This run uses the ASAP7 PDK with modified .lib files. The gates' delay, capacitance and power values were changed, so the results differ from those of the original ASAP7. The other PDK files (.lef, .gds, wire RC) are unchanged.

===== src/rtl/key_entry_ctrl_pkg.sv =====
// calc_pkg: key classes, operator codes and controller states shared by key_entry_ctrl
package calc_pkg;
    typedef enum logic [1:0] {
        KC_DIGIT = 2'b00,
        KC_OP    = 2'b01,
        KC_EQ    = 2'b10
    } key_class_t;
    localparam logic [2:0] OP_NONE = 3'b000;
    localparam logic [2:0] OP_SIGN = 3'b001;
    localparam logic [2:0] OP_ADD  = 3'b010;
    localparam logic [2:0] OP_SUB  = 3'b011;
    localparam logic [2:0] OP_MUL  = 3'b100;
    localparam logic [2:0] OP_CE   = 3'b110;
    typedef enum logic [2:0] {
        S_IDLE,
        S_CAPTURE,
        S_APPLY,
        S_ACK,
        S_ISSUE,
        S_WAIT_CALC
    } state_t;
    function automatic logic is_arith(input logic [2:0] op);
        return op == OP_ADD || op == OP_SUB || op == OP_MUL;
    endfunction
endpackage


===== src/rtl/key_entry_ctrl_if.sv =====
// key_entry_ctrl_if: keypad handshake, arithmetic-unit transaction and display status bundle
interface key_entry_ctrl_if #(parameter int WIDTH = 16);
    logic             KeyRdy;
    logic             KeyRd;
    logic [1:0]       KeyClass;
    logic [3:0]       KeyNumber;
    logic [2:0]       KeyOp;
    logic             CalcStart;
    logic [WIDTH-1:0] CalcOpA;
    logic [WIDTH-1:0] CalcOpB;
    logic [2:0]       CalcOp;
    logic             CalcDone;
    logic [WIDTH-1:0] CalcResult;
    logic [WIDTH-1:0] Display;
    logic [2:0]       PendingOp;
    logic             Error;
    modport slave (
        input  KeyRdy, KeyClass, KeyNumber, KeyOp, CalcDone, CalcResult,
        output KeyRd, CalcStart, CalcOpA, CalcOpB, CalcOp, Display, PendingOp, Error
    );
    modport master (
        output KeyRdy, KeyClass, KeyNumber, KeyOp, CalcDone, CalcResult,
        input  KeyRd, CalcStart, CalcOpA, CalcOpB, CalcOp, Display, PendingOp, Error
    );
endinterface


===== src/rtl/key_entry_ctrl_entry_accum.sv =====
// entry_accum: decimal shift-in (mag*10 + digit) with overflow detect; ENTRY_SATURATE_EN clamps instead of rejecting
module entry_accum #(
    parameter int WIDTH = 16
) (
    input  logic [WIDTH-1:0] i_mag,
    input  logic [3:0]       i_digit,
    output logic [WIDTH-1:0] o_mag,
    output logic             o_err
);
    localparam logic [WIDTH-1:0] MAX = {1'b0, {(WIDTH-1){1'b1}}};
    logic [WIDTH+3:0] w_nx;
    logic             w_ovf;
    assign w_nx  = ({4'b0, i_mag} << 3) + ({4'b0, i_mag} << 1) + {{WIDTH{1'b0}}, i_digit};
    assign w_ovf = w_nx > {4'b0, MAX};
`ifdef ENTRY_SATURATE_EN
    assign o_mag = w_ovf ? MAX : w_nx[WIDTH-1:0];
    assign o_err = 1'b0;
`else
    assign o_mag = w_ovf ? i_mag : w_nx[WIDTH-1:0];
    assign o_err = w_ovf;
`endif
endmodule


===== src/rtl/key_entry_ctrl.sv =====
// key_entry_ctrl: keypad consumer that builds a signed operand and runs start/done calc transactions.
// Build option: define ENTRY_SATURATE_EN to clamp digit overflow instead of flagging Error.
module key_entry_ctrl
    import calc_pkg::*;
#(
    parameter int WIDTH        = 16,
    parameter int DONE_TIMEOUT = 255
) (
    input  logic           Clock,
    input  logic           Reset,
    key_entry_ctrl_if.slave bus
);
    localparam int CW = $clog2(DONE_TIMEOUT + 1);
    state_t           r_state, w_state_nxt;
    logic [1:0]       r_cls;
    logic [3:0]       r_num;
    logic [2:0]       r_op;
    logic [WIDTH-1:0] r_mag, w_mag_nxt, r_opa, w_opa_nxt, r_ca, w_ca_nxt, r_cb, w_cb_nxt, r_disp;
    logic [WIDTH-1:0] w_entry, w_acc_in, w_acc_mag, w_res_mag;
    logic             r_neg, w_neg_nxt, r_fresh, w_fresh_nxt, r_err, w_err_nxt, w_acc_err;
    logic [2:0]       r_pend, w_pend_nxt, r_cop, w_cop_nxt;
    logic [CW-1:0]    r_cnt, w_cnt_nxt;

    assign w_entry   = r_neg ? -r_mag : r_mag;
    assign w_res_mag = bus.CalcResult[WIDTH-1] ? -bus.CalcResult : bus.CalcResult;
    assign w_acc_in  = r_fresh ? '0 : r_mag;

    entry_accum #(.WIDTH(WIDTH)) u_acc (
        .i_mag  (w_acc_in),
        .i_digit(r_num),
        .o_mag  (w_acc_mag),
        .o_err  (w_acc_err)
    );

    assign bus.KeyRd     = r_state != S_IDLE;
    assign bus.CalcStart = r_state == S_ISSUE;
    assign bus.CalcOpA   = r_ca;
    assign bus.CalcOpB   = r_cb;
    assign bus.CalcOp    = r_cop;
    assign bus.Display   = r_disp;
    assign bus.PendingOp = r_pend;
    assign bus.Error     = r_err;

    // Sample key fields only while idle so a held key cannot change mid-transaction
    always_ff @(posedge Clock or negedge Reset) begin
        if (!Reset) begin
            r_cls <= '0;
            r_num <= '0;
            r_op  <= '0;
        end else if (r_state == S_IDLE && bus.KeyRdy) begin
            r_cls <= bus.KeyClass;
            r_num <= bus.KeyNumber;
            r_op  <= bus.KeyOp;
        end
    end

    // Next-state and datapath updates for one key transaction
    always_comb begin
        w_state_nxt = r_state;
        w_mag_nxt   = r_mag;
        w_neg_nxt   = r_neg;
        w_opa_nxt   = r_opa;
        w_fresh_nxt = r_fresh;
        w_pend_nxt  = r_pend;
        w_err_nxt   = r_err;
        w_ca_nxt    = r_ca;
        w_cb_nxt    = r_cb;
        w_cop_nxt   = r_cop;
        w_cnt_nxt   = r_cnt;
        case (r_state)
            S_IDLE:    w_state_nxt = bus.KeyRdy ? S_CAPTURE : S_IDLE;
            S_CAPTURE: w_state_nxt = S_APPLY;
            S_APPLY: begin
                w_state_nxt = S_ACK;
                if (r_cls == KC_DIGIT && r_num <= 4'd9) begin
                    w_mag_nxt   = w_acc_mag;
                    w_neg_nxt   = r_neg & ~r_fresh;
                    w_fresh_nxt = 1'b0;
                    w_err_nxt   = r_err | w_acc_err;
                end else if (r_cls == KC_OP && r_op == OP_SIGN) begin
                    w_neg_nxt = (r_mag != '0) ? ~r_neg : r_neg;
                end else if (r_cls == KC_OP && r_op == OP_CE) begin
                    w_mag_nxt   = '0;
                    w_neg_nxt   = 1'b0;
                    w_fresh_nxt = 1'b1;
                    w_pend_nxt  = OP_NONE;
                    w_err_nxt   = 1'b0;
                end else if (r_cls == KC_OP && is_arith(r_op)) begin
                    w_opa_nxt   = r_fresh ? r_opa : w_entry;
                    w_pend_nxt  = r_op;
                    w_fresh_nxt = 1'b1;
                end else if (r_cls == KC_EQ && r_pend == OP_NONE) begin
                    w_fresh_nxt = 1'b1;
                end else if (r_cls == KC_EQ) begin
                    w_ca_nxt    = r_opa;
                    w_cb_nxt    = w_entry;
                    w_cop_nxt   = r_pend;
                    w_state_nxt = S_ISSUE;
                end
            end
            S_ISSUE: begin
                w_cnt_nxt   = '0;
                w_state_nxt = S_WAIT_CALC;
            end
            S_WAIT_CALC: begin
                w_cnt_nxt = r_cnt + 1'b1;
                if (bus.CalcDone) begin
                    w_mag_nxt   = w_res_mag;
                    w_neg_nxt   = bus.CalcResult[WIDTH-1];
                    w_opa_nxt   = bus.CalcResult;
                    w_pend_nxt  = OP_NONE;
                    w_fresh_nxt = 1'b1;
                    w_state_nxt = S_ACK;
                end else if (r_cnt == CW'(DONE_TIMEOUT - 1)) begin
                    w_err_nxt   = 1'b1;
                    w_pend_nxt  = OP_NONE;
                    w_state_nxt = S_ACK;
                end
            end
            S_ACK:   w_state_nxt = bus.KeyRdy ? S_ACK : S_IDLE;
            default: w_state_nxt = S_IDLE;
        endcase
    end

    // State and datapath registers; Display follows the signed entry being stored
    always_ff @(posedge Clock or negedge Reset) begin
        if (!Reset) begin
            r_state <= S_IDLE;
            r_mag   <= '0;
            r_neg   <= 1'b0;
            r_opa   <= '0;
            r_fresh <= 1'b1;
            r_pend  <= OP_NONE;
            r_err   <= 1'b0;
            r_ca    <= '0;
            r_cb    <= '0;
            r_cop   <= OP_NONE;
            r_cnt   <= '0;
            r_disp  <= '0;
        end else begin
            r_state <= w_state_nxt;
            r_mag   <= w_mag_nxt;
            r_neg   <= w_neg_nxt;
            r_opa   <= w_opa_nxt;
            r_fresh <= w_fresh_nxt;
            r_pend  <= w_pend_nxt;
            r_err   <= w_err_nxt;
            r_ca    <= w_ca_nxt;
            r_cb    <= w_cb_nxt;
            r_cop   <= w_cop_nxt;
            r_cnt   <= w_cnt_nxt;
            r_disp  <= w_neg_nxt ? -w_mag_nxt : w_mag_nxt;
        end
    end
endmodule

===== src/flat_wrapper.sv =====
// flat-port wrapper written by rule: the top's interface ports become plain ports
module key_entry_ctrl_flat import calc_pkg::*;
#(
    parameter int WIDTH        = 16,
    parameter int DONE_TIMEOUT = 255
)
  (Clock, Reset, bus_KeyRdy, bus_KeyClass, bus_KeyNumber, bus_KeyOp, bus_CalcDone, bus_CalcResult, bus_KeyRd, bus_CalcStart, bus_CalcOpA, bus_CalcOpB, bus_CalcOp, bus_Display, bus_PendingOp, bus_Error);
  key_entry_ctrl_if #(.WIDTH(WIDTH)) bus_i ();
  input  logic Clock;
  input  logic Reset;
  input wire logic [$bits(bus_i.KeyRdy)-1:0] bus_KeyRdy;
  input wire logic [$bits(bus_i.KeyClass)-1:0] bus_KeyClass;
  input wire logic [$bits(bus_i.KeyNumber)-1:0] bus_KeyNumber;
  input wire logic [$bits(bus_i.KeyOp)-1:0] bus_KeyOp;
  input wire logic [$bits(bus_i.CalcDone)-1:0] bus_CalcDone;
  input wire logic [$bits(bus_i.CalcResult)-1:0] bus_CalcResult;
  output wire logic [$bits(bus_i.KeyRd)-1:0] bus_KeyRd;
  output wire logic [$bits(bus_i.CalcStart)-1:0] bus_CalcStart;
  output wire logic [$bits(bus_i.CalcOpA)-1:0] bus_CalcOpA;
  output wire logic [$bits(bus_i.CalcOpB)-1:0] bus_CalcOpB;
  output wire logic [$bits(bus_i.CalcOp)-1:0] bus_CalcOp;
  output wire logic [$bits(bus_i.Display)-1:0] bus_Display;
  output wire logic [$bits(bus_i.PendingOp)-1:0] bus_PendingOp;
  output wire logic [$bits(bus_i.Error)-1:0] bus_Error;
  assign bus_i.KeyRdy = bus_KeyRdy;
  assign bus_i.KeyClass = bus_KeyClass;
  assign bus_i.KeyNumber = bus_KeyNumber;
  assign bus_i.KeyOp = bus_KeyOp;
  assign bus_i.CalcDone = bus_CalcDone;
  assign bus_i.CalcResult = bus_CalcResult;
  assign bus_KeyRd = bus_i.KeyRd;
  assign bus_CalcStart = bus_i.CalcStart;
  assign bus_CalcOpA = bus_i.CalcOpA;
  assign bus_CalcOpB = bus_i.CalcOpB;
  assign bus_CalcOp = bus_i.CalcOp;
  assign bus_Display = bus_i.Display;
  assign bus_PendingOp = bus_i.PendingOp;
  assign bus_Error = bus_i.Error;
  key_entry_ctrl #(.WIDTH(WIDTH), .DONE_TIMEOUT(DONE_TIMEOUT)) u_core (.Clock(Clock), .Reset(Reset), .bus(bus_i));
endmodule

===== config.mk =====
export PLATFORM = asap7
export DESIGN_NAME = key_entry_ctrl_flat
export DESIGN_NICKNAME = d
export VERILOG_FILES = /design/src/rtl/key_entry_ctrl_pkg.sv /design/src/rtl/key_entry_ctrl_if.sv /design/src/rtl/key_entry_ctrl_entry_accum.sv /design/src/rtl/key_entry_ctrl.sv /design/src/flat_wrapper.sv
export SDC_FILE = /design/constraint.sdc
export NUM_CORES = 1
export LEC_CHECK = 0
export BUFFER_PORTS_ARGS = -buffer_cell BUFx3_ASAP7_75t_R
export CAP_MARGIN = 0
export CORE_UTILIZATION = 28
export CORNER = TC
export DETAILED_ROUTE_END_ITERATION = 8
export PLACE_DENSITY_LB_ADDON = 0.1
export SYNTH_ARGS = -nofsm -noshare
export SYNTH_HDL_FRONTEND = slang
export SYNTH_SLANG_ARGS = --single-unit
export TC_NLDM_LIB_FILES = /design/modified/asap7sc7p5t_AO_RVT_TT_nldm_211120.lib /design/modified/asap7sc7p5t_INVBUF_RVT_TT_nldm_220122.lib /design/modified/asap7sc7p5t_OA_RVT_TT_nldm_211120.lib /design/modified/asap7sc7p5t_SIMPLE_RVT_TT_nldm_211120.lib /design/modified/asap7sc7p5t_SEQ_RVT_TT_nldm_220123.lib

===== constraint.sdc =====
# times in ps, capacitances in fF
create_clock -name Clock -period 1690 [get_ports Clock]
set_input_delay 507 -clock Clock [delete_from_list [all_inputs] [get_ports Clock]]
set_output_delay 507 -clock Clock [all_outputs]
set_load 0.5 [all_outputs]

===== asap7_excerpts/config.mk =====
# Some lines of asap7/config.mk
# The design's config.mk overrides what is set with ?=.
export DONT_USE_CELLS          = *x1p*_ASAP7* *xp*_ASAP7*
export DONT_USE_CELLS          += SDF* ICG*
export PLACE_DENSITY ?= 0.60
export MIN_ROUTING_LAYER       ?= M2
export MIN_CLK_ROUTING_LAYER   ?= M4
export MAX_ROUTING_LAYER       ?= M7

===== asap7_excerpts/tech.lef =====
# Some lines of asap7/lef/asap7_tech_1x_201209.lef
LAYER M1
  TYPE ROUTING ;
  DIRECTION VERTICAL ;
  PITCH 0.036 ;
  WIDTH 0.018 ;
END M1
LAYER M2
  TYPE ROUTING ;
  DIRECTION HORIZONTAL ;
  WIDTH 0.018 ;
  PITCH 0.045 0.036 ;
END M2
LAYER M3
  TYPE ROUTING ;
  DIRECTION VERTICAL ;
  PITCH 0.036 ;
  WIDTH 0.018 ;
END M3
LAYER M4
  TYPE ROUTING ;
  DIRECTION HORIZONTAL ;
  PITCH 0.048 ;
  WIDTH 0.024 ;
END M4
LAYER M5
  TYPE ROUTING ;
  DIRECTION VERTICAL ;
  PITCH 0.048 ;
  WIDTH 0.024 ;
END M5
LAYER M6
  TYPE ROUTING ;
  DIRECTION HORIZONTAL ;
  PITCH 0.064 ;
  WIDTH 0.032 ;
END M6
LAYER M7
  TYPE ROUTING ;
  DIRECTION VERTICAL ;
  PITCH 0.064 ;
  WIDTH 0.032 ;
  TYPE ROUTING ;
  DIRECTION VERTICAL ;
END M7
# Some lines of asap7/lef/asap7sc7p5t_28_R_1x_220121a.lef
SITE asap7sc7p5t
  CLASS CORE ;
  SIZE 0.054 BY 0.270 ;
END asap7sc7p5t

===== asap7_excerpts/setRC.tcl =====
# Some lines of asap7/setRC.tcl
# Resistance in kohm and capacitance in fF, per um of wire. Final timing uses extracted values instead.
set_layer_rc -layer M2 -resistance 4.62311E-02 -capacitance 1.84542E-01
set_layer_rc -layer M3 -resistance 3.63251E-02 -capacitance 1.53955E-01
set_layer_rc -layer M4 -resistance 2.03083E-02 -capacitance 1.89434E-01
set_layer_rc -layer M5 -resistance 1.93005E-02 -capacitance 1.71593E-01
set_layer_rc -layer M6 -resistance 1.18619E-02 -capacitance 1.76146E-01
set_layer_rc -layer M7 -resistance 1.25311E-02 -capacitance 1.47030E-01
set_wire_rc -signal -resistance 3.23151E-02 -capacitance 1.73323E-01
set_wire_rc -clock -resistance 5.13971E-02 -capacitance 1.44549E-01

===== asap7_excerpts/modified/cells.lib =====
/* modified .lib (not the original values) */
/* Excerpt of the modified library that the flow read. Cells: for some kinds of gate, the type with
   the most total area after synthesis of run 1. Some cells of the worst setup path after layout of
   run 1 are included. Delay tables are given for some arcs of that path, cut to the rows and
   columns near its slews and loads. Of an arc's conditions, only those that set its delay on the
   path are kept. Further tables are examples, with their first few index points only. Units and
   nominal conditions, the same in each file, are given once. Everything else is left out. */
/* /design/modified/asap7sc7p5t_AO_RVT_TT_nldm_211120.lib (modified) */
library (asap7sc7p5t_AO_RVT_TT_nldm_211120) {
  delay_model : table_lookup;
  capacitive_load_unit (1,ff);
  leakage_power_unit : "1pW";
  time_unit : "1ps";
  voltage_unit : "1V";
  nom_voltage : 0.7;
  lu_table_template (delay_template_7x7_x1) {
    variable_1 : input_net_transition;
    variable_2 : total_output_net_capacitance;
  }
  cell (AO21x1_ASAP7_75t_R) {
    area : 0.08748;
    leakage_power () {
      value : 93.4264;
    }
    pin (Y) {
      direction : output;
      function : "(A1 * A2) + (B)";
      timing () {
        related_pin : "B";
        timing_sense : positive_unate;
        timing_type : combinational;
        when : "(!A1 * A2)";
        cell_fall (delay_template_7x7_x1) {
          index_1 ("20, 40");
          index_2 ("0.72, 1.44, 2.88");
          values ( \
            "23.8789, 26.8191, 31.9332", \
            "28.0734, 31.1128, 36.31" \
          );
        }
      }
    }
    pin (A1) {
      direction : input;
      capacitance : 0.400338;
    }
    pin (A2) {
      direction : input;
      capacitance : 0.410414;
    }
    pin (B) {
      direction : input;
      capacitance : 0.410931;
    }
  }
}
/* /design/modified/asap7sc7p5t_INVBUF_RVT_TT_nldm_220122.lib (modified) */
library (asap7sc7p5t_INVBUF_RVT_TT_nldm_211120) {
  lu_table_template (delay_template_7x7_x1) {
    variable_1 : input_net_transition;
    variable_2 : total_output_net_capacitance;
  }
  cell (BUFx2_ASAP7_75t_R) {
    area : 0.0729;
    leakage_power () {
      value : 158.254;
    }
    pin (Y) {
      direction : output;
      function : "A";
    }
    pin (A) {
      direction : input;
      capacitance : 0.528936;
    }
  }
  cell (BUFx3_ASAP7_75t_R) {
    area : 0.08748;
    pin (Y) {
      direction : output;
      function : "A";
      timing () {
        related_pin : "A";
        timing_sense : positive_unate;
        timing_type : combinational;
        cell_fall (delay_template_7x7_x1) {
          index_1 ("5, 10, 20");
          index_2 ("2.88, 5.76");
          values ( \
            "13.9614, 16.7428", \
            "15.2191, 17.9995", \
            "17.9349, 20.6999" \
          );
        }
      }
    }
    pin (A) {
      direction : input;
      capacitance : 0.623294;
    }
  }
  cell (INVx1_ASAP7_75t_R) {
    area : 0.04374;
    leakage_power () {
      value : 41.9502;
    }
    pin (Y) {
      direction : output;
      function : "!A";
      timing () {
        related_pin : "A";
        timing_sense : negative_unate;
        timing_type : combinational;
        cell_rise (delay_template_7x7_x1) {
          index_1 ("5, 10");
          index_2 ("0.72, 1.44, 2.88");
          values ( \
            "8.01229, 11.4158, 18.0676", \
            "10.0913, 13.4744, 20.083" \
          );
        }
      }
    }
    pin (A) {
      direction : input;
      capacitance : 0.595131;
    }
  }
}
/* /design/modified/asap7sc7p5t_OA_RVT_TT_nldm_211120.lib (modified) */
library (asap7sc7p5t_OA_RVT_TT_nldm_211120) {
  lu_table_template (delay_template_7x7_x1) {
    variable_1 : input_net_transition;
    variable_2 : total_output_net_capacitance;
  }
  power_lut_template (power_template_7x7_x1) {
    variable_1 : input_transition_time;
    variable_2 : total_output_net_capacitance;
  }
  cell (OA21x2_ASAP7_75t_R) {
    area : 0.10206;
    leakage_power () {
      value : 200.939;
    }
    pin (Y) {
      direction : output;
      function : "(A1 * B) + (A2 * B)";
      internal_power () {
        related_pin : "B";
        when : "(!A1 * A2)";
        rise_power (power_template_7x7_x1) {
          index_1 ("5, 10, 20");
          index_2 ("1.44, 2.88, 5.76");
          values ( \
            "0.147604, 0.154736, 0.161973", \
            "0.144457, 0.151375, 0.158796", \
            "0.140901, 0.144103, 0.152164" \
          );
        }
      }
    }
    pin (A1) {
      direction : input;
      capacitance : 0.521403;
    }
    pin (A2) {
      direction : input;
      capacitance : 0.549798;
    }
    pin (B) {
      direction : input;
      capacitance : 0.538295;
    }
  }
  cell (OA31x2_ASAP7_75t_R) {
    area : 0.2187;
    pin (Y) {
      direction : output;
      function : "(A1 * B1) + (A2 * B1) + (A3 * B1)";
      timing () {
        related_pin : "A3";
        timing_sense : positive_unate;
        timing_type : combinational;
        cell_fall (delay_template_7x7_x1) {
          index_1 ("10, 20");
          index_2 ("1.44, 2.88");
          values ( \
            "21.6851, 24.7719", \
            "24.1605, 27.2329" \
          );
        }
      }
    }
    pin (A1) {
      direction : input;
      capacitance : 0.828851;
    }
    pin (A2) {
      direction : input;
      capacitance : 0.833138;
    }
    pin (A3) {
      direction : input;
      capacitance : 0.999822;
    }
    pin (B1) {
      direction : input;
      capacitance : 0.471692;
    }
  }
}
/* /design/modified/asap7sc7p5t_SIMPLE_RVT_TT_nldm_211120.lib (modified) */
library (asap7sc7p5t_SIMPLE_RVT_TT_nldm_211120) {
  lu_table_template (delay_template_7x7_x1) {
    variable_1 : input_net_transition;
    variable_2 : total_output_net_capacitance;
  }
  power_lut_template (power_template_7x7_x1) {
    variable_1 : input_transition_time;
    variable_2 : total_output_net_capacitance;
  }
  cell (AND3x1_ASAP7_75t_R) {
    area : 0.08748;
    leakage_power () {
      value : 139.049;
    }
    pin (Y) {
      direction : output;
      function : "(A * B * C)";
      timing () {
        related_pin : "A";
        timing_sense : positive_unate;
        timing_type : combinational;
        cell_rise (delay_template_7x7_x1) {
          index_1 ("5, 10");
          index_2 ("0.72, 1.44, 2.88");
          values ( \
            "17.7416, 20.8053, 26.0449", \
            "18.7912, 21.8932, 27.0726" \
          );
        }
      }
    }
    pin (A) {
      direction : input;
      capacitance : 0.483599;
    }
    pin (B) {
      direction : input;
      capacitance : 0.453472;
    }
    pin (C) {
      direction : input;
      capacitance : 0.452878;
    }
  }
  cell (MAJx2_ASAP7_75t_R) {
    area : 0.13122;
    leakage_power () {
      value : 281.197;
    }
    pin (Y) {
      direction : output;
      function : "(A * B) + (A * C) + (B * C)";
      timing () {
        related_pin : "A";
        timing_sense : positive_unate;
        timing_type : combinational;
        cell_rise (delay_template_7x7_x1) {
          index_1 ("5, 10, 20");
          index_2 ("1.44, 2.88, 5.76");
          values ( \
            "24.2052, 28.5004, 35.7932", \
            "25.8529, 30.1395, 37.432", \
            "29.4659, 33.7358, 41.0274" \
          );
        }
      }
    }
    pin (A) {
      direction : input;
      capacitance : 0.424309;
    }
    pin (B) {
      direction : input;
      capacitance : 0.800674;
    }
    pin (C) {
      direction : input;
      capacitance : 0.680897;
    }
  }
  cell (NAND2x1_ASAP7_75t_R) {
    area : 0.08748;
    leakage_power () {
      value : 72.9884;
    }
    pin (Y) {
      direction : output;
      function : "(!A) + (!B)";
      timing () {
        related_pin : "A";
        timing_sense : negative_unate;
        timing_type : combinational;
        cell_rise (delay_template_7x7_x1) {
          index_1 ("5, 10, 20");
          index_2 ("0.72, 1.44, 2.88");
          values ( \
            "9.6507, 12.4074, 17.7842", \
            "11.246, 14.0932, 19.4521", \
            "14.6482, 17.4417, 22.8669" \
          );
        }
      }
    }
    pin (A) {
      direction : input;
      capacitance : 0.742637;
    }
    pin (B) {
      direction : input;
      capacitance : 0.742748;
    }
  }
  cell (NOR2x1_ASAP7_75t_R) {
    area : 0.08748;
    leakage_power () {
      value : 104.22;
    }
    pin (Y) {
      direction : output;
      function : "(!A * !B)";
      timing () {
        related_pin : "A";
        timing_sense : negative_unate;
        timing_type : combinational;
        cell_rise (delay_template_7x7_x1) {
          index_1 ("5, 10, 20");
          index_2 ("0.72, 1.44");
          values ( \
            "7.97669, 10.388", \
            "9.26898, 11.6994", \
            "11.3208, 14.0251" \
          );
        }
      }
    }
    pin (A) {
      direction : input;
      capacitance : 0.720979;
    }
    pin (B) {
      direction : input;
      capacitance : 0.73237;
    }
  }
  cell (OR3x1_ASAP7_75t_R) {
    area : 0.08748;
    leakage_power () {
      value : 77.0535;
    }
    pin (Y) {
      direction : output;
      function : "(A) + (B) + (C)";
    }
    pin (A) {
      direction : input;
      capacitance : 0.532358;
    }
    pin (B) {
      direction : input;
      capacitance : 0.497756;
    }
    pin (C) {
      direction : input;
      capacitance : 0.498013;
    }
  }
  cell (OR5x1_ASAP7_75t_R) {
    area : 0.11664;
    pin (Y) {
      direction : output;
      function : "(A) + (B) + (C) + (D) + (E)";
      timing () {
        related_pin : "D";
        timing_sense : positive_unate;
        timing_type : combinational;
        cell_fall (delay_template_7x7_x1) {
          index_1 ("5, 10, 20");
          index_2 ("1.44, 2.88");
          values ( \
            "55.1169, 63.2748", \
            "56.414, 64.5383", \
            "58.6573, 66.8097" \
          );
        }
      }
    }
    pin (A) {
      direction : input;
      capacitance : 0.464995;
    }
    pin (B) {
      direction : input;
      capacitance : 0.4227;
    }
    pin (C) {
      direction : input;
      capacitance : 0.421205;
    }
    pin (D) {
      direction : input;
      capacitance : 0.421772;
    }
    pin (E) {
      direction : input;
      capacitance : 0.45535;
    }
  }
  cell (TIEHIx1_ASAP7_75t_R) {
    area : 0.04374;
    leakage_power () {
      value : 0.675161;
    }
    pin (H) {
      direction : output;
      function : "1";
    }
  }
  cell (XNOR2x2_ASAP7_75t_R) {
    area : 0.16038;
    leakage_power () {
      value : 281.479;
    }
    pin (Y) {
      direction : output;
      function : "(A * B) + (!A * !B)";
      timing () {
        related_pin : "B";
        timing_sense : negative_unate;
        timing_type : combinational;
        when : "!A";
        cell_rise (delay_template_7x7_x1) {
          index_1 ("5, 10");
          index_2 ("1.44, 2.88, 5.76");
          values ( \
            "21.1507, 23.6275, 28.1326", \
            "22.303, 24.7634, 29.2693" \
          );
        }
      }
      internal_power () {
        related_pin : "B";
        when : "!A";
        rise_power (power_template_7x7_x1) {
          index_1 ("5, 10, 20");
          index_2 ("1.44, 2.88");
          values ( \
            "0.342784, 0.34827", \
            "0.340012, 0.345271", \
            "0.335931, 0.34119" \
          );
        }
      }
    }
    pin (A) {
      direction : input;
      capacitance : 0.671132;
    }
    pin (B) {
      direction : input;
      capacitance : 0.64884;
    }
  }
}
/* /design/modified/asap7sc7p5t_SEQ_RVT_TT_nldm_220123.lib (modified) */
library (asap7sc7p5t_SEQ_RVT_TT_nldm_220123) {
  lu_table_template (delay_template_7x7) {
    variable_1 : input_net_transition;
    variable_2 : total_output_net_capacitance;
  }
  power_lut_template (passive_power_template_7x1) {
    variable_1 : input_transition_time;
  }
  cell (DFFASRHQNx1_ASAP7_75t_R) {
    area : 0.37908;
    leakage_power () {
      value : 239.501;
    }
    pin (QN) {
      direction : output;
      function : "IQN";
      timing () {
        related_pin : "CLK";
        timing_sense : non_unate;
        timing_type : rising_edge;
        cell_rise (delay_template_7x7) {
          index_1 ("5, 10, 20");
          index_2 ("0.72, 1.44, 2.88");
          values ( \
            "51.286, 56.4726, 65.0016", \
            "53.0107, 58.1956, 66.7304", \
            "56.3661, 61.5683, 70.0939" \
          );
        }
      }
    }
    pin (CLK) {
      direction : input;
      capacitance : 0.356432;
      internal_power () {
        when : "(!D * !RESETN * !SETN * !QN)";
        rise_power (passive_power_template_7x1) {
          index_1 ("5, 10, 20");
          values ( \
            "0.285705, 0.282596, 0.277374" \
          );
        }
      }
    }
    pin (D) {
      direction : input;
      capacitance : 0.432493;
    }
    pin (RESETN) {
      direction : input;
      capacitance : 0.569638;
    }
    pin (SETN) {
      direction : input;
      capacitance : 0.831176;
    }
    ff (IQN,IQNN) {
      clear : "!SETN";
      clocked_on : "CLK";
      next_state : "!D";
      preset : "!RESETN";
    }
  }
}

Results with the modified .lib:
# The excerpt's cells in the synthesized netlist of run 1
[synth_cells_by_type] cell="DFFASRHQNx1" n=108 area_um2=40.941
[synth_cells_by_type] cell="XNOR2x2" n=61 area_um2=9.783
[synth_cells_by_type] cell="OA21x2" n=69 area_um2=7.042
[synth_cells_by_type] cell="NAND2x1" n=75 area_um2=6.561
[synth_cells_by_type] cell="BUFx2" n=85 area_um2=6.196
[synth_cells_by_type] cell="AO21x1" n=61 area_um2=5.336
[synth_cells_by_type] cell="INVx1" n=108 area_um2=4.724
[synth_cells_by_type] cell="AND3x1" n=51 area_um2=4.461
[synth_cells_by_type] cell="OR3x1" n=41 area_um2=3.587
[synth_cells_by_type] cell="NOR2x1" n=40 area_um2=3.499
[synth_cells_by_type] cell="OA31x2" n=6 area_um2=1.312
[synth_cells_by_type] cell="MAJx2" n=7 area_um2=0.919
[synth_cells_by_type] cell="BUFx3" n=4 area_um2=0.350
[synth_cells_by_type] cell="OR5x1" n=3 area_um2=0.350
[synth_cells_by_type] cell="TIEHIx1" n=1 area_um2=0.044
[synth_cells_by_type] cell="other types (25)" n=242 area_um2=29.189
[synth_cells_by_type] cell="all cells" n=962 area_um2=124.294

# Cell delays on the worst setup path of the routed design of run 1
# With extracted wires. A load is pins plus wire; the timer also models wire resistance, so a delay can differ from the table's value at that load.
[layout_path_start] path_kind="input to register" port_arrival_ps=507.0
[layout_arcs] cell="BUFx3" arc="A -> Y" edges="fall -> fall" wire_delay_in_ps=0.0 in_slew_ps=0.1 fanout=4 load_cap_fF=2.95 arc_delay_ps=12.6
[layout_arcs] cell="OR5x1" arc="D -> Y" edges="fall -> fall" wire_delay_in_ps=0.5 in_slew_ps=8.8 fanout=3 load_cap_fF=2.02 arc_delay_ps=59.2
[layout_arcs] cell="OR3x1" arc="C -> Y" edges="fall -> fall" wire_delay_in_ps=0.3 in_slew_ps=29.4 fanout=3 load_cap_fF=2.39 arc_delay_ps=45.2
[layout_arcs] cell="OR3x1" arc="C -> Y" edges="fall -> fall" wire_delay_in_ps=0.3 in_slew_ps=26.7 fanout=3 load_cap_fF=1.77 arc_delay_ps=41.8
[layout_arcs] cell="OR3x1" arc="C -> Y" edges="fall -> fall" wire_delay_in_ps=0.2 in_slew_ps=21.8 fanout=3 load_cap_fF=3.15 arc_delay_ps=46.7
[layout_arcs] cell="OR3x1" arc="C -> Y" edges="fall -> fall" wire_delay_in_ps=0.9 in_slew_ps=32.7 fanout=3 load_cap_fF=1.74 arc_delay_ps=42.9
[layout_arcs] cell="OA21x2" arc="A2 -> Y" edges="fall -> fall" wire_delay_in_ps=0.2 in_slew_ps=21.7 fanout=1 load_cap_fF=0.67 arc_delay_ps=23.4
[layout_arcs] cell="XNOR2x2" arc="B -> Y" edges="fall -> rise" wire_delay_in_ps=0.1 in_slew_ps=7.6 fanout=1 load_cap_fF=1.11 arc_delay_ps=21.1
[layout_arcs] cell="OAI22x1" arc="B1 -> Y" edges="rise -> fall" wire_delay_in_ps=0.1 in_slew_ps=8.3 fanout=1 load_cap_fF=0.58 arc_delay_ps=8.7
[layout_arcs] cell="AO21x1" arc="B -> Y" edges="fall -> fall" wire_delay_in_ps=0.1 in_slew_ps=26.9 fanout=3 load_cap_fF=2.65 arc_delay_ps=32.4
[layout_arcs] cell="OR3x1" arc="B -> Y" edges="fall -> fall" wire_delay_in_ps=0.5 in_slew_ps=22.7 fanout=1 load_cap_fF=0.62 arc_delay_ps=34.8
[layout_arcs] cell="OR4x1" arc="D -> Y" edges="fall -> fall" wire_delay_in_ps=0.1 in_slew_ps=13.0 fanout=1 load_cap_fF=1.10 arc_delay_ps=45.2
[layout_arcs] cell="OA31x2" arc="A3 -> Y" edges="fall -> fall" wire_delay_in_ps=0.1 in_slew_ps=19.5 fanout=1 load_cap_fF=1.06 arc_delay_ps=23.2
[layout_arcs] cell="XOR2x1" arc="B -> Y" edges="fall -> rise" wire_delay_in_ps=0.1 in_slew_ps=13.3 fanout=1 load_cap_fF=0.50 arc_delay_ps=8.2
[layout_capture] arrival_time_ps=955.6 required_time_ps=1720.9 setup_slack_ps=765.3

Results with the modified .lib:
==> flow_metrics.env, run 1 <==
export IMPL_outcome="completed"
export IMPL_max_freq_ghz=1.08
export IMPL_drtIter0Drc=246
export IMPL_r2r_end="u_core.bus.Display[9]$_DFF_PN0_"
export IMPL_io_buffer_count=85
export IMPL_grt_util_all_layers=0.0741
export IMPL_max_stage_delay_ps=59
export IMPL_nets=1110
export IMPL_leakage_nw=114
export IMPL_ys_ff_latch=108
export IMPL_hold_start="u_core.bus.CalcOpB[1]$_DFFE_PN0P_"
export IMPL_synth_area_um2=124
export IMPL_synth_area_per_cell_um2=0.129
export IMPL_seq_area_frac_synth=0.329
export IMPL_final_hold_viol_count=0
export IMPL_r2r_start="u_core.r_fresh$_DFFE_PN1P_"
export IMPL_grt_max_degree=77
export IMPL_cts_setup_buffers=0
export IMPL_min_path_type="flop to flop"
export IMPL_drive_above_1_share=0.333
export IMPL_ys_types=40
export IMPL_clkSinkCount=108
export IMPL_holdPathEnd="u_core.bus.CalcOpB[1]$_DFFE_PN0P_"
export IMPL_gp_congestion=0.549
export IMPL_period_share=0.547
export IMPL_crit_chain="BUFx3, OR5x1, OR3x1, OR3x1, OR3x1, OR3x1, OA21x2, XNOR2x2, OAI22x1, AO21x1, OR3x1, OR4x1, OA31x2, XOR2x1"
export IMPL_setup_viol=0
export IMPL_wire_per_inst_um=2.65
export IMPL_cts_buffer_depth=2
export IMPL_startpoint_type="primary input"
export IMPL_tritoncts="built"
export IMPL_grt_pass1_wl_um=4820
export IMPL_initial_utilization=0.285
export IMPL_die_area_um2=532
export IMPL_clock_latency_ps=52
export IMPL_power_density_mw_per_mm2=2970
export IMPL_h_tree_depth=3
export IMPL_drt_wl_total_um=3280
export IMPL_critPathLaunch="bus_CalcResult[3]"
export IMPL_crit_slowest_cell="OR5x1"
export IMPL_dr_pass1_iters=4
export IMPL_synthCells=962
export IMPL_vdd_ir_drop_max_mv=0.652
export IMPL_place_ws_ps=721
export IMPL_cts_buffers=9
export IMPL_fin_ws_ps=765
export IMPL_cp_arrival_ps=956
export IMPL_drv_slew=0
export IMPL_ios=86
export IMPL_n_fill_cell=2187
export IMPL_cts_resized=0
export IMPL_tns_ps=0
export IMPL_reg2regPathDepth=15
export IMPL_cp_end_kind="flop"
export IMPL_vias=9003
export IMPL_avgViaCountPerCell=7.27
export IMPL_critical_path_top_delay_family="simple AND/OR/NAND/NOR gates"
export IMPL_antenna_left=0
export IMPL_crit_fanout=4
export IMPL_crit_path_frequent_cell="OR3x1"
export IMPL_postCtsHoldBufs=0
export IMPL_worstPathRequired_ps=1721
export IMPL_holdPathStages=1
export IMPL_reg2reg_slack_ps=964
export IMPL_cts_root_buf="BUFx4"
export IMPL_ys_warn_count=1
export IMPL_place_hpwl_um=2430
export IMPL_final_cell_mix="108 x INVx1, 108 x DFFASRHQNx1, 108 x TIEHIx1"
export IMPL_rsz0062_at_grt="no"
export IMPL_worstMarginPinSlew_ps=215
export IMPL_fp_dieW_um=23.1
export IMPL_core_um2=437
export IMPL_min_period_ps=925
export IMPL_path_buf_inv=1
export IMPL_drc=0
export IMPL_slew_headroom=0.327
export IMPL_die_h_um=23.1
export IMPL_clkTransAtPathRegs_ps=23
export IMPL_diodes=0
export IMPL_drv_cap=0
export IMPL_rows=77
export IMPL_grt_pass1_vias=7859
export IMPL_critical_path_class="primary input to flop"
export IMPL_skew_ps=5.01
export IMPL_gr_total_overflow=0
export IMPL_area_growth_pct=10.1
[logic make-up (layout without fill, tap and decap cells)]
group / after synthesis / after routing / share of synthesized area
AOI/OAI and AO/OA: 248 / 248 / 0.232
xor gates and xnor gates: 82 / 82 / 0.107
adders and majority gates: 9 / 9 / 0.0107
buffers and inverters: 200 / 215 / 0.0935
DFF: 108 / 108 / 0.329
other: 1 / 108 / 0.000352
and+or+nand+nor: 314 / 314 / 0.228
[metal layers]
layer	vias up	GRT usage	routed length, µm
M5	2	0.0196	82
M6	0	0	0
M3	391	0.138	1500
M7	-	0	0
M4	61	0.0137	177
M1	3323	-	-
M2	5226	0.192	1520
[cell usage after synthesis, drive strengths merged]
cell	n	area, µm²
AO32	5	0.583
AND2	50	4.37
DFFASRHQN	108	40.9
INV	109	4.78
AOI21	26	3.03
NOR2	40	3.50
AOI211	7	1.22
OR2	17	1.49
AOI221	1	0.204
AO211	5	1.17
NOR3	2	0.321
NAND2	75	6.56
XNOR2	61	9.78
OR3	41	3.59
OA22	3	0.437
OR4	15	1.53
MAJ	7	0.919
OA31	6	1.31
XOR2	21	3.47
OR5	3	0.350
AO221	13	1.91
AO22	2	0.262
BUF	91	6.84
NAND3	1	0.160
OA21	69	7.04
OA211	20	2.33
AND5	4	0.467
AO21	61	5.34
OAI21	18	2.10
TIEHI	1	0.0437
AND4	15	1.53
OAI22	11	1.60
AO31	1	0.233
FA	2	0.408
AND3	51	4.46
[power by group]
part | internal, mW | switching (mW)
clock | 0.0184 | 0.0233
combinational | 0.115 | 0.105
sequential | 0.117 | 0.0280
total | 0.250 | 0.156
[sequential cells by signal (all words and copies together), names as in the netlist, 2 cells and up]
register and count:
u_core.bus.Display 15, u_core.r_cls 2, u_core.bus.CalcOpB 16, u_core.r_opa 16, u_core.r_mag 16, u_core.bus.CalcOp 3
u_core.r_cnt 8, u_core.bus.PendingOp 3, u_core.r_op 3, u_core.r_state 3, u_core.r_num 4, u_core.bus.CalcOpA 16
[area by class of cell]
type	instances	area [µm²]	share of cell area
Clock buffer	13	1.84	0.0134
Clock inverter	3	0.467	0.00341
Inverter	109	4.78	0.0350
Multi-Input combinational cell	653	71.7	0.524
Sequential cell	108	40.9	0.299
Tap cell	154	4.49	0.0328
Tie cell	108	4.72	0.0345
Timing Repair Buffer	90	7.87	0.0576
[worst max-delay path by stage]
| stage | endpoint | slack, ps | cells after the start |
|---|---|---|---|
| 2_1_floorplan | u_core.bus.Display[15]$_DFF_PN0_ | 759 | 14 |
| 3_3_place_gp | u_core.bus.Display[15]$_DFF_PN0_ | 720 | 14 |
| 3_5_place_dp | u_core.bus.Display[15]$_DFF_PN0_ | 721 | 14 |
| 4_1_cts | u_core.bus.Display[15]$_DFF_PN0_ | 775 | 14 |
| 5_1_grt | u_core.bus.Display[15]$_DFF_PN0_ | 761 | 14 |
| 6_report | u_core.bus.Display[15]$_DFF_PN0_ | 765 | 14 |
[per-stage QoR]
stage | cells | total power [mW] | util | instance area (µm²) | hold slack, ps
final | 1238 | 0.406 | 0.313 | 137 | 53.4
after global routing | 1238 | 0.427 | 0.313 | 137 | 55.9
after CTS | 1238 | 0.411 | 0.313 | 137 | 53.9
after detailed placement | 1222 | 0.369 | 0.308 | 135 | 54.7
after global placement | 1222 | 0.369 | 0.308 | 135 | 55.2
after floorplan | 1069 | 0.332 | - | 129 | 52.3
Power figures use the tool's default switching activity.
==> inputs of run 2 (changes only) <==
==> constraint.sdc (replaced) <==
# times in ps, capacitances in fF
create_clock -name Clock -period 855 [get_ports Clock]
set_input_delay 256.5 -clock Clock [delete_from_list [all_inputs] [get_ports Clock]]
set_output_delay 256.5 -clock Clock [all_outputs]
set_load 0.5 [all_outputs]
Results with the modified .lib:
==> flow_metrics.env, run 2 (synthesis gave the netlist of run 1 again) <==
export IMPL_n_fill_cell=2147
export IMPL_place_hpwl_um=2390
export IMPL_drv_slew=0
export IMPL_grt_pass1_vias=7858
export IMPL_drtIter0Drc=232
export IMPL_crit_fanout=16
export IMPL_gr_total_overflow=0
export IMPL_min_period_ps=699
export IMPL_wire_per_inst_um=2.56
export IMPL_cts_setup_buffers=0
export IMPL_cp_end_kind="flop"
export IMPL_antenna_left=0
export IMPL_gp_congestion=0.557
export IMPL_critical_path_class="flop to flop"
export IMPL_dr_pass1_iters=4
export IMPL_worstMarginPinSlew_ps=229
export IMPL_seqCellArea_um2=40.9
export IMPL_multi_input_area_um2=71.7
export IMPL_tns_ps=0
export IMPL_drive_above_1_share=0.335
export IMPL_die_h_um=23.1
export IMPL_p_total_uw=815
export IMPL_vdd_ir_drop_max_mv=1.59
export IMPL_critical_path_top_delay_family="simple AND/OR/NAND/NOR gates"
export IMPL_vias=8928
export IMPL_final_cell_mix="108 x INVx1, 108 x DFFASRHQNx1, 108 x TIEHIx1"
export IMPL_startpoint_type="flop"
export IMPL_power_density_mw_per_mm2=5930
export IMPL_initial_utilization=0.285
export IMPL_leakage_nw=115
export IMPL_period_share=0.817
export IMPL_avgViaCountPerCell=7.19
export IMPL_tritoncts="built"
export IMPL_worstPathRequired_ps=890
export IMPL_clkSinkCount=108
export IMPL_skew_ps=5.64
export IMPL_grt_util_all_layers=0.0719
export IMPL_place_ws_ps=133
export IMPL_h_tree_depth=3
export IMPL_cts_resized=0
export IMPL_cts_buffer_depth=2
export IMPL_drt_wl_total_um=3180
export IMPL_cts_root_buf="BUFx4"
export IMPL_clock_latency_ps=53
export IMPL_nets=1114
export IMPL_crit_slowest_cell="DFFASRHQNx1"
export IMPL_clkTransAtPathRegs_ps=26
export IMPL_grt_use_m2=0.185
export IMPL_rows=77
export IMPL_grt_max_degree=83
export IMPL_crit_chain="INVx1, AND2x2, XNOR2x2, AND3x1, FAx1, FAx1, AND4x1, OA31x2, AND4x1, OA31x2, XNOR2x2, AND5x1, OR3x1, OR3x1, OR4x1, OA21x2, XOR2x1"
export IMPL_final_cells=1242
export IMPL_area_growth_pct=10.7
export IMPL_core_um2=437
export IMPL_grt_pass1_wl_um=4710
export IMPL_drv_cap=0
export IMPL_setup_viol=0
export IMPL_fin_ws_ps=156
export IMPL_final_hold_viol_count=0
export IMPL_slew_headroom=0.285
export IMPL_io_buffer_count=85
export IMPL_diodes=0
export IMPL_max_freq_ghz=1.43
export IMPL_dp_cells=1226
export IMPL_cp_arrival_ps=734
export IMPL_max_stage_delay_ps=82
export IMPL_rsz0062_at_grt="no"
export IMPL_cts_buffers=9
export IMPL_outcome="completed"
export IMPL_min_path_type="flop to flop"
export IMPL_drc=0
export IMPL_grt_busiest_layer="M2"
export IMPL_postCtsHoldBufs=0
export IMPL_fp_dieW_um=23.1
export IMPL_m4_usage=0.0183
export IMPL_path_buf_inv=1
export IMPL_m3_usage=0.132
export IMPL_ios=86
export IMPL_die_area_um2=532
run 2: cell types whose count changed in the layout (fill, tap and decap cells not counted), sizes merged:
cell,change
BUF,+4
run 2: stage by stage:
step | cell area (µm²) | hold slack (ps) | util
3_5_place_dp | 135 | 55.2 | 0.309
3_3_place_gp | 135 | 54.3 | 0.309
6_report | 138 | 53.1 | 0.315
4_1_cts | 138 | 54.5 | 0.315
2_1_floorplan | 129 | 52.3 | -
5_1_grt | 138 | 55.8 | 0.315
run 2: worst reg2reg max path: cells and delay by family, from the launching register on:
kind / cells / stage delay, ps
buf+inv: 1 / 39
flops: 1 / 82
fa+ha+maj: 2 / 81
simple gates: 8 / 324
xor+xnor: 3 / 65
compound gates: 3 / 93
run 2: cell type report:
type	count	share of cell area
inverters	109	0.0348
well taps	154	0.0327
repair buffers	94	0.0602
tie cells	108	0.0343
multi-input cells	653	0.521
clock inverters	3	0.00371
flip-flops and latches	108	0.298
clock buffers	13	0.0154
run 2: final timing paths:
path | startpoint | slack, ps | to | cells after the start
min reg2reg | u_core.bus.CalcOpB[1]$_DFFE_PN0P_ | 53 | u_core.bus.CalcOpB[1]$_DFFE_PN0P_ | 1
min | u_core.bus.CalcOpB[1]$_DFFE_PN0P_ | 53 | u_core.bus.CalcOpB[1]$_DFFE_PN0P_ | 1
max reg2reg | u_core.r_mag[1]$_DFF_PN0_ | 156 | u_core.bus.Display[9]$_DFF_PN0_ | 17
max | u_core.r_mag[1]$_DFF_PN0_ | 156 | u_core.bus.Display[9]$_DFF_PN0_ | 17
min in group asynchronous | Reset | 198 | u_core.bus.Display[5]$_DFF_PN0_ | 1
max in group asynchronous | Reset | 531 | u_core.r_fresh$_DFFE_PN1P_ | 2
run 2: where the power goes:
| part | switching, mW | internal, mW |
|---|---|---|
| clock | 0.0488 | 0.0436 |
| combinational | 0.214 | 0.228 |
| sequential | 0.0493 | 0.231 |
| total | 0.313 | 0.502 |
run 2: metal layers:
layer / vias to the layer above / wire (µm)
M4: 54 / 176
M2: 5214 / 1500
M7: - / 0
M3: 331 / 1440
M5: 0 / 67
M6: 0 / 0
M1: 3329 / -
==> inputs of run 3 (changes only) <==
==> constraint.sdc (replaced) <==
# times in ps, capacitances in fF
create_clock -name Clock -period 607 [get_ports Clock]
set_input_delay 182.1 -clock Clock [delete_from_list [all_inputs] [get_ports Clock]]
set_output_delay 182.1 -clock Clock [all_outputs]
set_load 0.5 [all_outputs]
Results with the modified .lib:
==> flow_metrics.env, run 3 (synthesis gave the netlist of run 1 again) <==
export IMPL_outcome="completed"
export IMPL_seqCellArea_um2=40.9
export IMPL_drt_wl_total_um=3180
export IMPL_ios=86
export IMPL_tns_ps=0
export IMPL_cp_end_kind="flop"
export IMPL_antenna_left=0
export IMPL_leakage_nw=127
export IMPL_gr_total_overflow=0
export IMPL_grt_util_all_layers=0.0723
export IMPL_p_total_mw=1.18
export IMPL_drv_cap=0
export IMPL_drv_slew=0
export IMPL_min_path_type="flop to flop"
export IMPL_postLayoutCoreUtil=0.327
export IMPL_die_h_um=23.1
export IMPL_layout_commonest_cell="BUFx3"
export IMPL_startpoint_type="flop"
export IMPL_grt_pass1_wl_um=4740
export IMPL_vdd_ir_drop_max_mv=2.73
export IMPL_rsz0062_at_grt="no"
export IMPL_grt_max_degree=81
export IMPL_h_tree_depth=3
export IMPL_wire_per_inst_um=2.45
export IMPL_period_share=0.970
export IMPL_clkTransAtPathRegs_ps=23
export IMPL_worstMarginPinSlew_ps=241
export IMPL_vias=9103
export IMPL_r2r_start="u_core.r_mag[1]$_DFF_PN0_"
export IMPL_min_period_ps=589
export IMPL_max_freq_ghz=1.70
export IMPL_dr_pass1_iters=4
export IMPL_place_hpwl_um=2430
export IMPL_cts_buffer_depth=2
export IMPL_io_buffer_count=85
export IMPL_grt_pass1_vias=8029
export IMPL_multi_input_area_um2=71.7
export IMPL_initial_utilization=0.285
export IMPL_clock_latency_ps=54
export IMPL_drtIter0Drc=189
export IMPL_clkSinkCount=108
export IMPL_slew_headroom=0.246
export IMPL_avgViaCountPerCell=7.02
export IMPL_cts_buffers=9
export IMPL_critPathLaunch="u_core.r_mag[1]$_DFF_PN0_"
export IMPL_critical_path_class="flop to flop"
export IMPL_area_growth_pct=14.7
export IMPL_hold_start="u_core.bus.CalcOpB[1]$_DFFE_PN0P_"
export IMPL_die_area_um2=532
export IMPL_n_fill_cell=2216
export IMPL_cts_root_buf="BUFx4"
export IMPL_rows=77
export IMPL_fin_hold_ws_ps=54.6
export IMPL_skew_ps=6.62
export IMPL_drc=0
export IMPL_crit_fanout=8
export IMPL_power_density_mw_per_mm2=8240
export IMPL_fp_dieW_um=23.1
export IMPL_worstPathRequired_ps=642
export IMPL_final_hold_viol_count=0
export IMPL_tritoncts="built"
export IMPL_cp_arrival_ps=624
export IMPL_gp_congestion=0.562
export IMPL_final_cell_mix="144 x BUFx3, 108 x DFFASRHQNx1, 108 x TIEHIx1"
export IMPL_nets=1168
export IMPL_drive_above_1_share=0.369
export IMPL_diodes=0
export IMPL_core_um2=437
export IMPL_setup_viol=0
==> run 3: timing repair <==
item,in CTS,in global routing
setup buffers,0,9
setup endpoints to repair,0,10
hold buffers,0,0
gates resized for setup,0,1
==> run 3: routing by layer <==
layer  GRT usage  vias to the layer above  wire, µm
M2         0.182                     5241      1450
M3         0.137                      369      1480
M5        0.0157                        0        61
M1             -                     3437         -
M7             0                        -         0
M6             0                        0         0
M4        0.0193                       56       186
==> run 3: worst max-delay path: stages (launching register included) <==
cell and delay (ps):
DFFASRHQNx1 66, INVx2 15, AND2x2 18, XNOR2x2 26, AND3x1 15, FAx1 25, BUFx3 21, NAND2x1 8
OA211x2 33, OA31x2 25, OA21x2 17, AO221x1 31, AO221x2 40, AO211x2 29, OA21x2 22, OR3x1 38
OR3x1 42, OR4x1 49, BUFx6f 18, NAND2x1 10, XNOR2x2 21
==> run 3: layout make-up <==
class,count,share of cell area
sequential,108,0.287
tie,108,0.0331
tap,154,0.0315
multi-input combinational,653,0.503
clock buffer,11,0.0109
clock inverter,5,0.00849
inverter,109,0.0336
timing repair buffer,148,0.0924
==> run 3: final timing paths <==
check | to | cells after the start | slack [ps]
hold / removal | u_core.bus.CalcOpB[1]$_DFFE_PN0P_ | 1 | 55
hold reg to reg | u_core.bus.CalcOpB[1]$_DFFE_PN0P_ | 1 | 55
min in group asynchronous | u_core.bus.Display[2]$_DFF_PN0_ | 1 | 130
max in group asynchronous | u_core.r_mag[4]$_DFF_PN0_ | 2 | 390
setup reg to reg | u_core.bus.Display[8]$_DFF_PN0_ | 20 | 18
setup / recovery | u_core.bus.Display[8]$_DFF_PN0_ | 20 | 18
==> run 3: metrics by stage <==
stage	cells	instance area, µm²	worst slack [ps]
4_1_cts	1287	142	4.89
2_1_floorplan	1069	130	1.15
5_1_grt	1296	143	0.205
3_3_place_gp	1271	139	-15.4
6_report	1296	143	18.1
3_5_place_dp	1271	139	-17.6
==> run 3: power breakdown <==
group / switching (mW) / leakage [nW] / internal, mW
Combinational: 0.327 / 109 / 0.351
Clock: 0.0721 / 3.04 / 0.0483
Sequential: 0.0519 / 14.7 / 0.325
